**src/rtl/johnson_counter_n.sv**
```systemverilog
// Johnson / ring shift-register sequence counter with load, direction, wrap pulse and illegal detect.
// Optional JCNT_SELFCORRECT_EN: an enabled step from an illegal pattern reloads the reset value.
module johnson_counter_n #(
   parameter int unsigned W = 4
) (
   input  logic                         c,
   input  logic                         r,
   input  logic                         en,
   input  logic                         dir,
   input  logic                         mode,
   input  logic                         ld,
   input  logic [W-1:0]                 ld_val,
   output logic [W-1:0]                 q,
   output logic [$clog2(2*W)-1:0]       idx,
   output logic                         wrap,
   output logic                         illegal
);

   localparam int unsigned IW      = $clog2(2*W);
   localparam logic [W-1:0] ONES    = '1;
   localparam logic [W-1:0] RST_VAL = {1'b1, {(W-1){1'b0}}};

`ifdef JCNT_SELFCORRECT_EN
   localparam bit SELFCORRECT = 1'b1;
`else
   localparam bit SELFCORRECT = 1'b0;
`endif

   logic [W-1:0]  q_q, q_d;
   logic          wrap_q, wrap_d;
   logic          legal_c;
   logic [IW-1:0] idx_c;
   logic [IW-1:0] last_idx_c;
   logic [W-1:0]  pat_c;
   logic          fb_fwd_c, fb_rev_c;

   // Decode q against every legal pattern of the current mode; illegal patterns decode to 0
   always_comb begin
      legal_c = 1'b0;
      idx_c   = '0;
      pat_c   = '0;
      if (mode) begin
         for (int unsigned i = 0; i < W; i++) begin
            pat_c = RST_VAL >> i;
            if (q_q == pat_c) begin
               legal_c = 1'b1;
               idx_c   = IW'(i);
            end
         end
      end else begin
         for (int unsigned i = 0; i < 2*W; i++) begin
            if (i < W) pat_c = ~(ONES >> (i + 1));
            else       pat_c = ~(ONES << (2*W - 1 - i));
            if (q_q == pat_c) begin
               legal_c = 1'b1;
               idx_c   = IW'(i);
            end
         end
      end
   end

   // Next state: load beats step beats hold
   always_comb begin
      q_d        = q_q;
      wrap_d     = 1'b0;
      fb_fwd_c   = mode ? q_q[0]   : ~q_q[0];
      fb_rev_c   = mode ? q_q[W-1] : ~q_q[W-1];
      last_idx_c = mode ? IW'(W - 1) : IW'(2*W - 1);
      if (ld) begin
         q_d = ld_val;
      end else if (en) begin
         if (SELFCORRECT && !legal_c) begin
            q_d = RST_VAL;
         end else if (!dir) begin
            q_d    = {fb_fwd_c, q_q[W-1:1]};
            wrap_d = legal_c && (idx_c == last_idx_c);
         end else begin
            q_d    = {q_q[W-2:0], fb_rev_c};
            wrap_d = legal_c && (idx_c == '0);
         end
      end
   end

   always_ff @(posedge c) begin
      if (r) begin
         q_q    <= RST_VAL;
         wrap_q <= 1'b0;
      end else begin
         q_q    <= q_d;
         wrap_q <= wrap_d;
      end
   end

   assign q       = q_q;
   assign wrap    = wrap_q;
   assign idx     = idx_c;
   assign illegal = ~legal_c;

endmodule

```
**config.mk**
```make
export PLATFORM = ihp-sg13g2
export DESIGN_NAME = johnson_counter_n
export DESIGN_NICKNAME = d
export VERILOG_FILES = /design/src/rtl/johnson_counter_n.sv
export SDC_FILE = /design/constraint.sdc
export NUM_CORES = 1
export LEC_CHECK = 0
export BUFFER_PORTS_ARGS = -buffer_cell sg13g2_buf_2
export CAP_MARGIN = 15
export CORE_AREA = 25 25 88 91
export CTS_CLUSTER_DIAMETER = 200
export DETAILED_ROUTE_END_ITERATION = 8
export DIE_AREA = 0 0 113 116
export GPL_ROUTABILITY_DRIVEN = 0
export MAX_ROUTING_LAYER = Metal4
export PLACE_DENSITY = 0.49
export SLEW_MARGIN = 20
export SYNTH_ARGS = -nofsm -noshare
export SYNTH_HDL_FRONTEND = slang
export SYNTH_SLANG_ARGS = --single-unit
```
**constraint.sdc**
```tcl
create_clock -name c -period 0.85 [get_ports c]
set_clock_uncertainty 0.1 [all_clocks]
set_input_delay 0.085 -clock c [delete_from_list [all_inputs] [get_ports c]]
set_output_delay 0.085 -clock c [all_outputs]
set_load 0.01 [all_outputs]
```
==> results of run 1 <==
critical path, delay by kind of cell (launching register included):
family / cells / cell delay [ns]
AO/OA/AOI/OAI: 2 / 0.20
AND/OR/NAND/NOR: 2 / 0.15
buffers and inverters: 2 / 0.17
flip-flops: 1 / 0.22
final timing paths:
path / start / end / slack (ns) / depth (start not counted)
worst max-delay path: q[1] / illegal / -0.21 / 6
worst min-delay path: ld_val[0] / q[0] / 0.03 / 3
worst max register to register: q[0] / q[3] / -0.19 / 6
worst min register to register: q[3] / wrap / 0.42 / 3
area by class of cell:
class	count	area share (%)
clock buffer	3	1.69
inverter	4	1.46
timing repair buffer	47	30.5
tie	5	2.25
clock inverter	1	0.337
sequential	5	15.6
multi-input combinational	68	48.1
flip-flops by register name, indices dropped and copies added, names as in the netlist:
register and count:
q 4, wrap 1
metal layers:
layer / vias to the layer above / share of wire, % / GRT usage, %
Metal3: 6 / 44 / 4.37
Metal2: 285 / 55 / 6.58
Metal4: 0 / 0.95 / 0
Metal5: - / 0 / -
Metal1: 382 / - / -
metrics by stage:
stage               util (%)  hold WS, ns
floorplan                  -       0.0377
global placement        35.9        0.142
detailed placement      35.9        0.143
CTS                     39.0       0.0243
global route            40.2       0.0226
finish                  40.2       0.0274
logic make-up after synthesis:
| logic type | after synthesis | synth area share [%] |
|---|---|---|
| AOI/OAI and AO/OA | 22 | 19.4 |
| xor gates and xnor gates | 4 | 5.16 |
| buffers and inverters | 11 | 14.8 |
| DFF | 5 | 21.8 |
| muxes | 5 | 8.23 |
| other | 1 | 0.645 |
| and+or+nand+nor | 37 | 30.0 |
power groups by stage:
stage                     logic, mW  clock network, mW  registers, mW
final                         0.286              0.126          0.352
after global routing          0.316              0.144          0.354
after CTS                     0.276              0.131          0.353
after detailed placement      0.254                  0          0.357
after global placement        0.254                  0          0.356
after floorplan               0.175                  0          0.352
synthesized netlist by cell type, types with 2 or more instances:
library cell	number
nor2b_1	10
dfrbpq_1	5
o21ai_1	9
xor2_1	2
inv_1	3
mux2_1	4
nor3_1	6
nor2_1	6
xnor2_1	2
a21o_1	3
or2_1	2
a21oi_1	8
nand2b_1	3
buf_4	3
nand2_1	4
buf_8	2
nand3b_1	2
timing repair:
| action | CTS | global route |
|---|---|---|
| pin swaps | 9 | 6 |
| gates resized for setup | 8 | 7 |
| hold buffers | 1 | 0 |
| setup buffers | 4 | 3 |
| hold endpoints to repair | 2 | 0 |
| setup endpoints to repair | 9 | 9 |
==> reports/qor.yml, run 1 <==
status: "complete, but fails checks"
violations: "negative setup slack"
dr_total_vias: 673
p_total_uw: 765
synth_area_leaders: "dfrbpq_1 (22%), nor2b_1 (8.1%), o21ai_1 (7.3%)"
drt_iter0_markers: 25
overflow: 0
dp_slack_ns: -0.139
path_class: "register to output port"
critPathSlowestCell: "dfrbpq_2"
grt_max_degree: 9
vdd_drop_max_v: 0.00298
p_int_uw: 570
layout.cells.non_filler: 133
seqPwrFrac_pct: 46.1
cts_htree_levels: 1
dpl.cell_count: 121
end_kind: "output port"
tap_cells: 0
dieArea_mm2: 0.0131
die_w_um: 113
yosysTopAreaCell: "dfrbpq_1"
placementRows: 17
ys.flop_type: "dfrbpq_1"
start_kind: "register"
max-cap-violations: 0
hold_violations: 0
fin_nets: 144
p_switching_uw: 195
path_cells: "buf_8, nand3b_1, a21oi_2, nor3_2, a21o_1, buf_2"
ant_nets: 0
mostFrequentLayoutCells: "buf_2 (27), buf_1 (16), o21ai_1 (9)"
numCtsBuffers: 3
drive_gt1_share_pct: 38.3
clockPowerShare_pct: 16.5
slew_violations: 0
dpl_cell_area_mm2: 0.00144
power_leakage_nw: 159
grtUsageTotal_pct: 3.70
hp-class: "input port to register"
syn_inst: 85
setup_tns_ns: -1.40
area_growth_pct: 43.4
path_max_fanout: 7
slowest_delay_ns: 0.22
n_fill_cell: 275
syn_avg_cell_area_um2: 13.2
cellPowerDensity_mw_per_mm2: 474
synth_top_cell_area_share_pct: 21.8
tightestPinTransition_ns: 0.133
seqCellArea_um2: 252
max_freq_mhz: 942
wl_per_cell_um: 18.9
period_share_pct: 125
fin_crit_ns: 1.06
dr.pass1.iters: 4
die_h_um: 116
setup_viol: 9
cts_tree: "built"
coreArea_mm2: 0.00401
port_buffers: 18
drv_fanout: 0
grt_pass1_vias: 705
relSlewSlack_pct: 94.7
start_util_pct: 28.1
routed_wl_mm: 2.52
clock_latency_ns: 0.14
multi_input_area_um2: 777
clkSinkCount: 5
synth_seq_area_share_pct: 21.8
vias_per_cell: 5.06
cp.arrival_ns: 0.88
share_comb_of_total_power_pct: 37.4
synth_area_mm2: 0.00112
antenna_found_initial: 0
final_cell_area_mm2: 0.00161
ys_types: 28
diodes: 0
clockBufferDepth: 2
root_buffer: "buf_2"
clk_pin_slew_ns: 0.03
setup_ws_ns: -0.212
drt-metal2-wl_mm: 1.38
drcViolationCount: 0
metal4WireLength_um: 24
critical_path_required_ns: 0.66
yosys_warnings: 1
grt_first_pass_wirelength_mm: 4.05
layout_commonest_cell: "buf_2"
ioPinCount: 19
p_sw_share_pct: 25.5
dr_wl_metal3_mm: 1.11
rsz0062_at_grt: "yes"
dp_hpwl_mm: 2.02
ys_ff_latch: 5
(Power assumes the default switching activity.)
==> run 2, diff against run 1 <==
CELL_PAD_IN_SITES_DETAIL_PLACEMENT = 2   (was default)
CELL_PAD_IN_SITES_GLOBAL_PLACEMENT = 2   (was default)
CORE_AREA = default   (was 25 25 88 91)
CORE_MARGIN = 25   (was default)
CORE_UTILIZATION = 29   (was default)
DIE_AREA = default   (was 0 0 113 116)
PLACE_DENSITY = 0.76   (was 0.49)
SKIP_CTS_REPAIR_TIMING = 1   (was default)
==> run 2 against run 1 <==
  * The flow still finishes with violations (negative setup slack)
  * Power up 2.5%
  * Final cell count is 1.5% higher
  * Die area is 3.8% lower
  * Worst setup slack got worse by 0.087 ns
  * Global-route usage is 1.1 points higher
  * Cell area decreased by 0.34%
  * Sequential power is essentially flat
  * Largest cell class unchanged
  * Flip-flop and latch count did not move
  * Clock power about the same
  * Fmax shrank 7.5%
==> reports/qor.yml, run 2 (synthesis results as in run 1) <==
status: "complete, but fails checks"
violations: "negative setup slack"
routed_wl_mm: 3.55  # +41%
start_kind: "register"
rsz0062_at_grt: "yes"
tightestPinTransition_ns: 0.135  # +0.00208 ns
dp_hpwl_mm: 2.56  # +26%
drive_gt1_share_pct: 37.0  # -1.3 points
drcViolationCount: 0  # unchanged
root_buffer: "buf_2"
vdd_drop_max_v: 0.00350  # +17%
critPathSlowestCell: "dfrbpq_2"
setup_ws_ns: -0.298  # -0.0866 ns
slowest_delay_ns: 0.23  # about the same
dr.pass1.iters: 4  # unchanged
antenna_found_initial: 0  # unchanged
grt_first_pass_wirelength_mm: 4.83  # +19%
path_max_fanout: 6  # -1
dieArea_mm2: 0.0126  # -3.8%
vias_per_cell: 5.52  # +9.1%
layout_commonest_cell: "buf_2"
cp_num_buf_inv: 3  # +1
drv_fanout: 0  # unchanged
mostFrequentLayoutCells: "buf_2 (26), buf_1 (19), o21ai_1 (9)"
dr_total_vias: 745  # +11%
hp-class: "input port to register"
ioPinCount: 19  # unchanged
crit_family: "buffers and inverters"
die_h_um: 112  # -3.2%
end_kind: "output port"
max-cap-violations: 0  # unchanged
port_buffers: 18  # unchanged
tap_cells: 0  # unchanged
max_freq_mhz: 871  # -7.5%
area_growth_pct: 42.9
diodes: 0  # unchanged
grtUsageTotal_pct: 4.81  # +1.1 points
path_class: "register to output port"
die_w_um: 112  # -0.64%
largest_register_ffs: 4  # unchanged
coreArea_mm2: 0.00372  # -7.3%
cts_tree: "built"
final_util_pct: 43.3  # +3.0 points
period_share_pct: 135  # +10 points
start_util_pct: 30.3  # +2.2 points
overflow: 0  # unchanged
fin_nets: 146  # +1.4%
cts_htree_levels: 1  # unchanged
hold_violations: 0  # unchanged
placementRows: 16  # -1
path_cells: "buf_8, buf_1, xor2_1, nor4_2, a21o_1, buf_2"
clockBufferDepth: 2  # unchanged
critical_path_required_ns: 0.66  # about the same
grt_pass1_vias: 739  # +4.8%
cp.arrival_ns: 0.96  # +0.08 ns
clock_latency_ns: 0.14  # about the same
ant_nets: 0  # unchanged
wl_per_cell_um: 26.3  # +39%
clkSinkCount: 5  # unchanged
cellPowerDensity_mw_per_mm2: 487  # +2.8%
dpl.cell_count: 125  # +3.3%
relSlewSlack_pct: 94.6  # about the same
grt_max_degree: 8  # -1
fin_crit_ns: 1.15  # +0.0866 ns
layout.cells.non_filler: 135  # +1.5%
setup_viol: 9  # unchanged
slew_violations: 0  # unchanged
clk_pin_slew_ns: 0.03  # about the same
numCtsBuffers: 3  # unchanged
power_leakage_nw: 138  # -13%
drt_iter0_markers: 41  # +64%
-- run 2: cell types whose count changed in the layout (fill, tap and decap cells not counted), sizes merged --
| cell | change |
|---|---|
| buf | +2 |
-- run 2: stage by stage --
step / power (mW) / worst slack, ns / hold WS [ns] / cell area [µm²] / setup TNS, ns
floorplan: 0.527 / -0.0566 / 0.0377 / 1190 / -0.0857
global placement: 0.603 / -0.127 / 0.141 / 1430 / -0.673
detailed placement: 0.613 / -0.153 / 0.144 / 1430 / -0.891
CTS: 0.749 / -0.321 / -0.0121 / 1460 / -1.63
global route: 0.831 / -0.369 / 0.0178 / 1610 / -2.31
finish: 0.784 / -0.298 / 0.0233 / 1610 / -1.69
-- run 2: worst paths after layout --
path	from	slack (ns)	cells after the start	endpoint
hold reg to reg	q[0]	0.46	4	wrap
setup / recovery	q[2]	-0.30	6	idx[0]
setup reg to reg	q[2]	-0.26	6	wrap
hold / removal	ld_val[0]	0.02	3	q[0]
-- run 2: layer usage --
| layer | vias up | global-route usage (%) | routed length, µm |
|---|---|---|---|
| Metal5 | - | - | 0 |
| Metal4 | 0 | 0 | 85 |
| Metal3 | 10 | 4.36 | 1240 |
| Metal2 | 349 | 10.2 | 2220 |
| Metal1 | 386 | - | - |
-- run 2: layout make-up --
cell class / count / area (µm²)
clock buffers: 3 / 27.2
clock inverters: 1 / 5.44
fillers: 270 / 2110
inverters: 4 / 25.4
multi-input cells: 68 / 766
flip-flops and latches: 5 / 252
tie cells: 5 / 36.3
repair buffers: 49 / 495
-- run 2: tightest hold or removal path: cells and delay by family --
family / cells / cell delay (ns)
buffers and inverters: 1 / 0.06
AND/OR/NAND/NOR: 1 / 0.04
AO/OA/AOI/OAI: 1 / 0.04
-- run 2: power breakdown --
group	switching, mW	internal [mW]	total (mW)
clock	0.0568	0.0726	0.129
combinational	0.142	0.160	0.302
sequential	0.0163	0.336	0.352
total	0.215	0.568	0.784
==> run 3, diff against run 2 <==
ABC_AREA = 1   (was default)
CORE_AREA = 25 25 88 91   (was default)
CORE_MARGIN = default   (was 25)
CORE_UTILIZATION = default   (was 29)
DIE_AREA = 0 0 113 116   (was default)
PLACE_DENSITY = 0.66   (was 0.76)
==> run 3 against run 2 <==
  * The flow still finishes with violations (negative setup slack)
  * Power shrank 2.5%
  * Flip-flop and latch count is the same
  * Worst hold slack gained 0.042 ns
  * Sequential power grew 2%
  * Non-clock buffer count grew 1
  * Fmax grew 6.6%
  * Cell area shrank 11%
  * Critical endpoint is now idx[1]
  * Critical path type unchanged
  * Final cell count shrank 1.5%
==> reports/qor.yml, run 3 <==
status: "complete, but fails checks"
violations: "negative setup slack"
p_switching_uw: 223  # +3.6%
synth_top_cell_area_share_pct: 29.0  # +7.3 points
antenna_found_initial: 0  # unchanged
syn_avg_cell_area_um2: 11.2  # -15%
drcViolationCount: 0  # unchanged
synth-xor-area-share_pct: 1.72  # -3.4 points
share_comb_of_total_power_pct: 35.4  # -3.1 points
placementRows: 17  # +1
grt_max_degree: 9  # +1
grtUsageTotal_pct: 4.55  # -0.27 points
root_buffer: "buf_2"
synth-simple-area-share_pct: 43.9  # +14 points
die_w_um: 113  # +0.64%
yosysTopAreaCell: "dfrbpq_1"
relSlewSlack_pct: 91.5  # -3.2 points
dpl.cell_count: 118  # -5.6%
slew_violations: 0  # unchanged
start_kind: "register"
die_h_um: 116  # +3.3%
setup_viol: 7  # -2
rsz0062_at_grt: "yes"
dp_hpwl_mm: 2.55  # -0.13%
synth_most_common_cell: "nand2_1"
synth_area_leaders: "dfrbpq_1 (29%), nand2_1 (12%), nand3_1 (11%)"
clockPowerShare_pct: 17.7  # +1.2 points
clkSinkCount: 5  # unchanged
synth_area_um2: 844  # -25%
drt_iter0_markers: 30  # -27%
largest_register_ffs: 4  # unchanged
ys.flop_type: "dfrbpq_1"
wl_per_cell_um: 24.1  # -8.5%
dr.pass1.iters: 4  # unchanged
fin_nets: 144  # -1.4%
synth_comb_area_leader: "simple AND/OR/NAND/NOR gates"
setup_ws_ns: -0.228  # +0.0708 ns
clockBufferDepth: 2  # unchanged
ys_types: 18  # -36%
fin_crit_ns: 1.08  # -0.0708 ns
diodes: 0  # unchanged
ys_ff_latch: 5  # unchanged
ant_nets: 0  # unchanged
synth_compound_area_share_pct: 19.1  # -0.22 points
cts_htree_levels: 1  # unchanged
power_leakage_nw: 163  # +18%
period_share_pct: 127  # -8.3 points
grt_pass1_vias: 722  # -2.3%
layout_commonest_cell: "buf_1"
cts_tree: "built"
critical_path_required_ns: 0.66  # about the same
dr_total_vias: 681  # -8.6%
mostFrequentLayoutCells: "buf_1 (30), buf_2 (20), nand3_1 (10)"
synth_seq_area_share_pct: 29.0  # +7.3 points
p_total_uw: 764  # -2.5%
max_freq_mhz: 928  # +6.6%
cellPowerDensity_mw_per_mm2: 532  # +9.2%
path_class: "register to output port"
seqPwrFrac_pct: 46.9  # +1.9 points
hp-class: "input port to register"
p_int_uw: 541  # -4.8%
tightestPinTransition_ns: 0.214  # +0.0796 ns
n_fill_cell: 305  # +13%
numCtsBuffers: 3  # unchanged
drv_fanout: 0  # unchanged
yosys-top-cells-count: "nand2_1 (14), nand3_1 (10), inv_1 (7), nor2_1 (7), o21ai_1 (7)"
max-cap-violations: 0  # unchanged
overflow: 0  # unchanged
p_sw_share_pct: 29.2  # +1.7 points
tap_cells: 0  # unchanged
dieArea_mm2: 0.0131  # +4.0%
yosys_warnings: 1  # unchanged
routed_wl_mm: 3.20  # -9.9%
final_util_pct: 35.8  # -7.5 points
grt_first_pass_wirelength_mm: 4.75  # -1.6%
coreArea_mm2: 0.00401  # +7.9%
port_buffers: 18  # unchanged
hold_violations: 0  # unchanged
vias_per_cell: 5.12  # -7.2%
clock_latency_ns: 0.14  # about the same
end_kind: "output port"
ioPinCount: 19  # unchanged
clk_pin_slew_ns: 0.04  # about the same
synthMuxAreaShare_pct: 0  # -8.2 points
syn_inst: 75  # -12%
path_max_fanout: 6  # unchanged
layout.cells.non_filler: 133  # -1.5%
start_util_pct: 21.0  # -9.2 points
drive_gt1_share_pct: 39.8  # +2.8 points
setup_tns_ns: -1.13  # +0.556 ns
vdd_drop_max_v: 0.00483  # +38%
area_growth_pct: 70.1
cp.arrival_ns: 0.89  # -0.07 ns
[run 3: critical path, cell delays in order (launching register included)]
cell and delay, ns:
dfrbpq_2 0.22, nor2_2 0.12, nand3_1 0.13, nand2_1 0.06, nand2_2 0.05, buf_1 0.08, inv_2 0.03, buf_8 0.07
[run 3: cells by family (layout without fill, tap and decap cells)]
group / count (synthesis) / in the layout
and+or+nand+nor: 44 / 44
xor gates and xnor gates: 1 / 1
DFF: 5 / 5
AOI/OAI and AO/OA: 16 / 16
buffers and inverters: 8 / 62
other: 1 / 5
[run 3: worst paths after layout]
path	from	end	slack, ns	cells after the start
max reg2reg	q[3]	wrap	-0.20	8
min reg2reg	q[2]	q[2]	0.44	3
min	ld_val[3]	q[3]	0.06	3
max	q[3]	idx[1]	-0.23	7
[run 3: metal layers]
layer	routed length (µm)	GRT usage [%]	vias up
Metal2	1910	8.54	308
Metal5	0	-	-
Metal4	25	0	0
Metal1	-	-	367
Metal3	1270	4.98	6
[run 3: layout make-up]
| cell class | count | area, µm² | share of cell area (%) |
|---|---|---|---|
| Clock inverter | 1 | 5.44 | 0.379 |
| Multi-Input combinational cell | 61 | 615 | 42.9 |
| Sequential cell | 5 | 252 | 17.6 |
| Tie cell | 5 | 36.3 | 2.53 |
| Timing Repair Buffer | 50 | 443 | 30.8 |
| Inverter | 8 | 56.2 | 3.92 |
| Clock buffer | 3 | 27.2 | 1.90 |
[run 3: power groups by stage]
stage	clock, mW	sequential, mW	combinational [mW]
after global placement	0	0.359	0.210
final	0.135	0.358	0.270
after detailed placement	0	0.361	0.215
after global routing	0.153	0.360	0.303
after CTS	0.137	0.357	0.217
after floorplan	0	0.364	0.0995
[run 3: metrics by stage]
stage	worst slack [ns]	hold WS [ns]	instance area, µm²
floorplan	-0.0500	0.0377	900
global placement	-0.0900	0.211	1220
detailed placement	-0.113	0.211	1220
CTS	-0.259	0.0618	1250
global route	-0.329	0.0575	1440
finish	-0.228	0.0650	1440
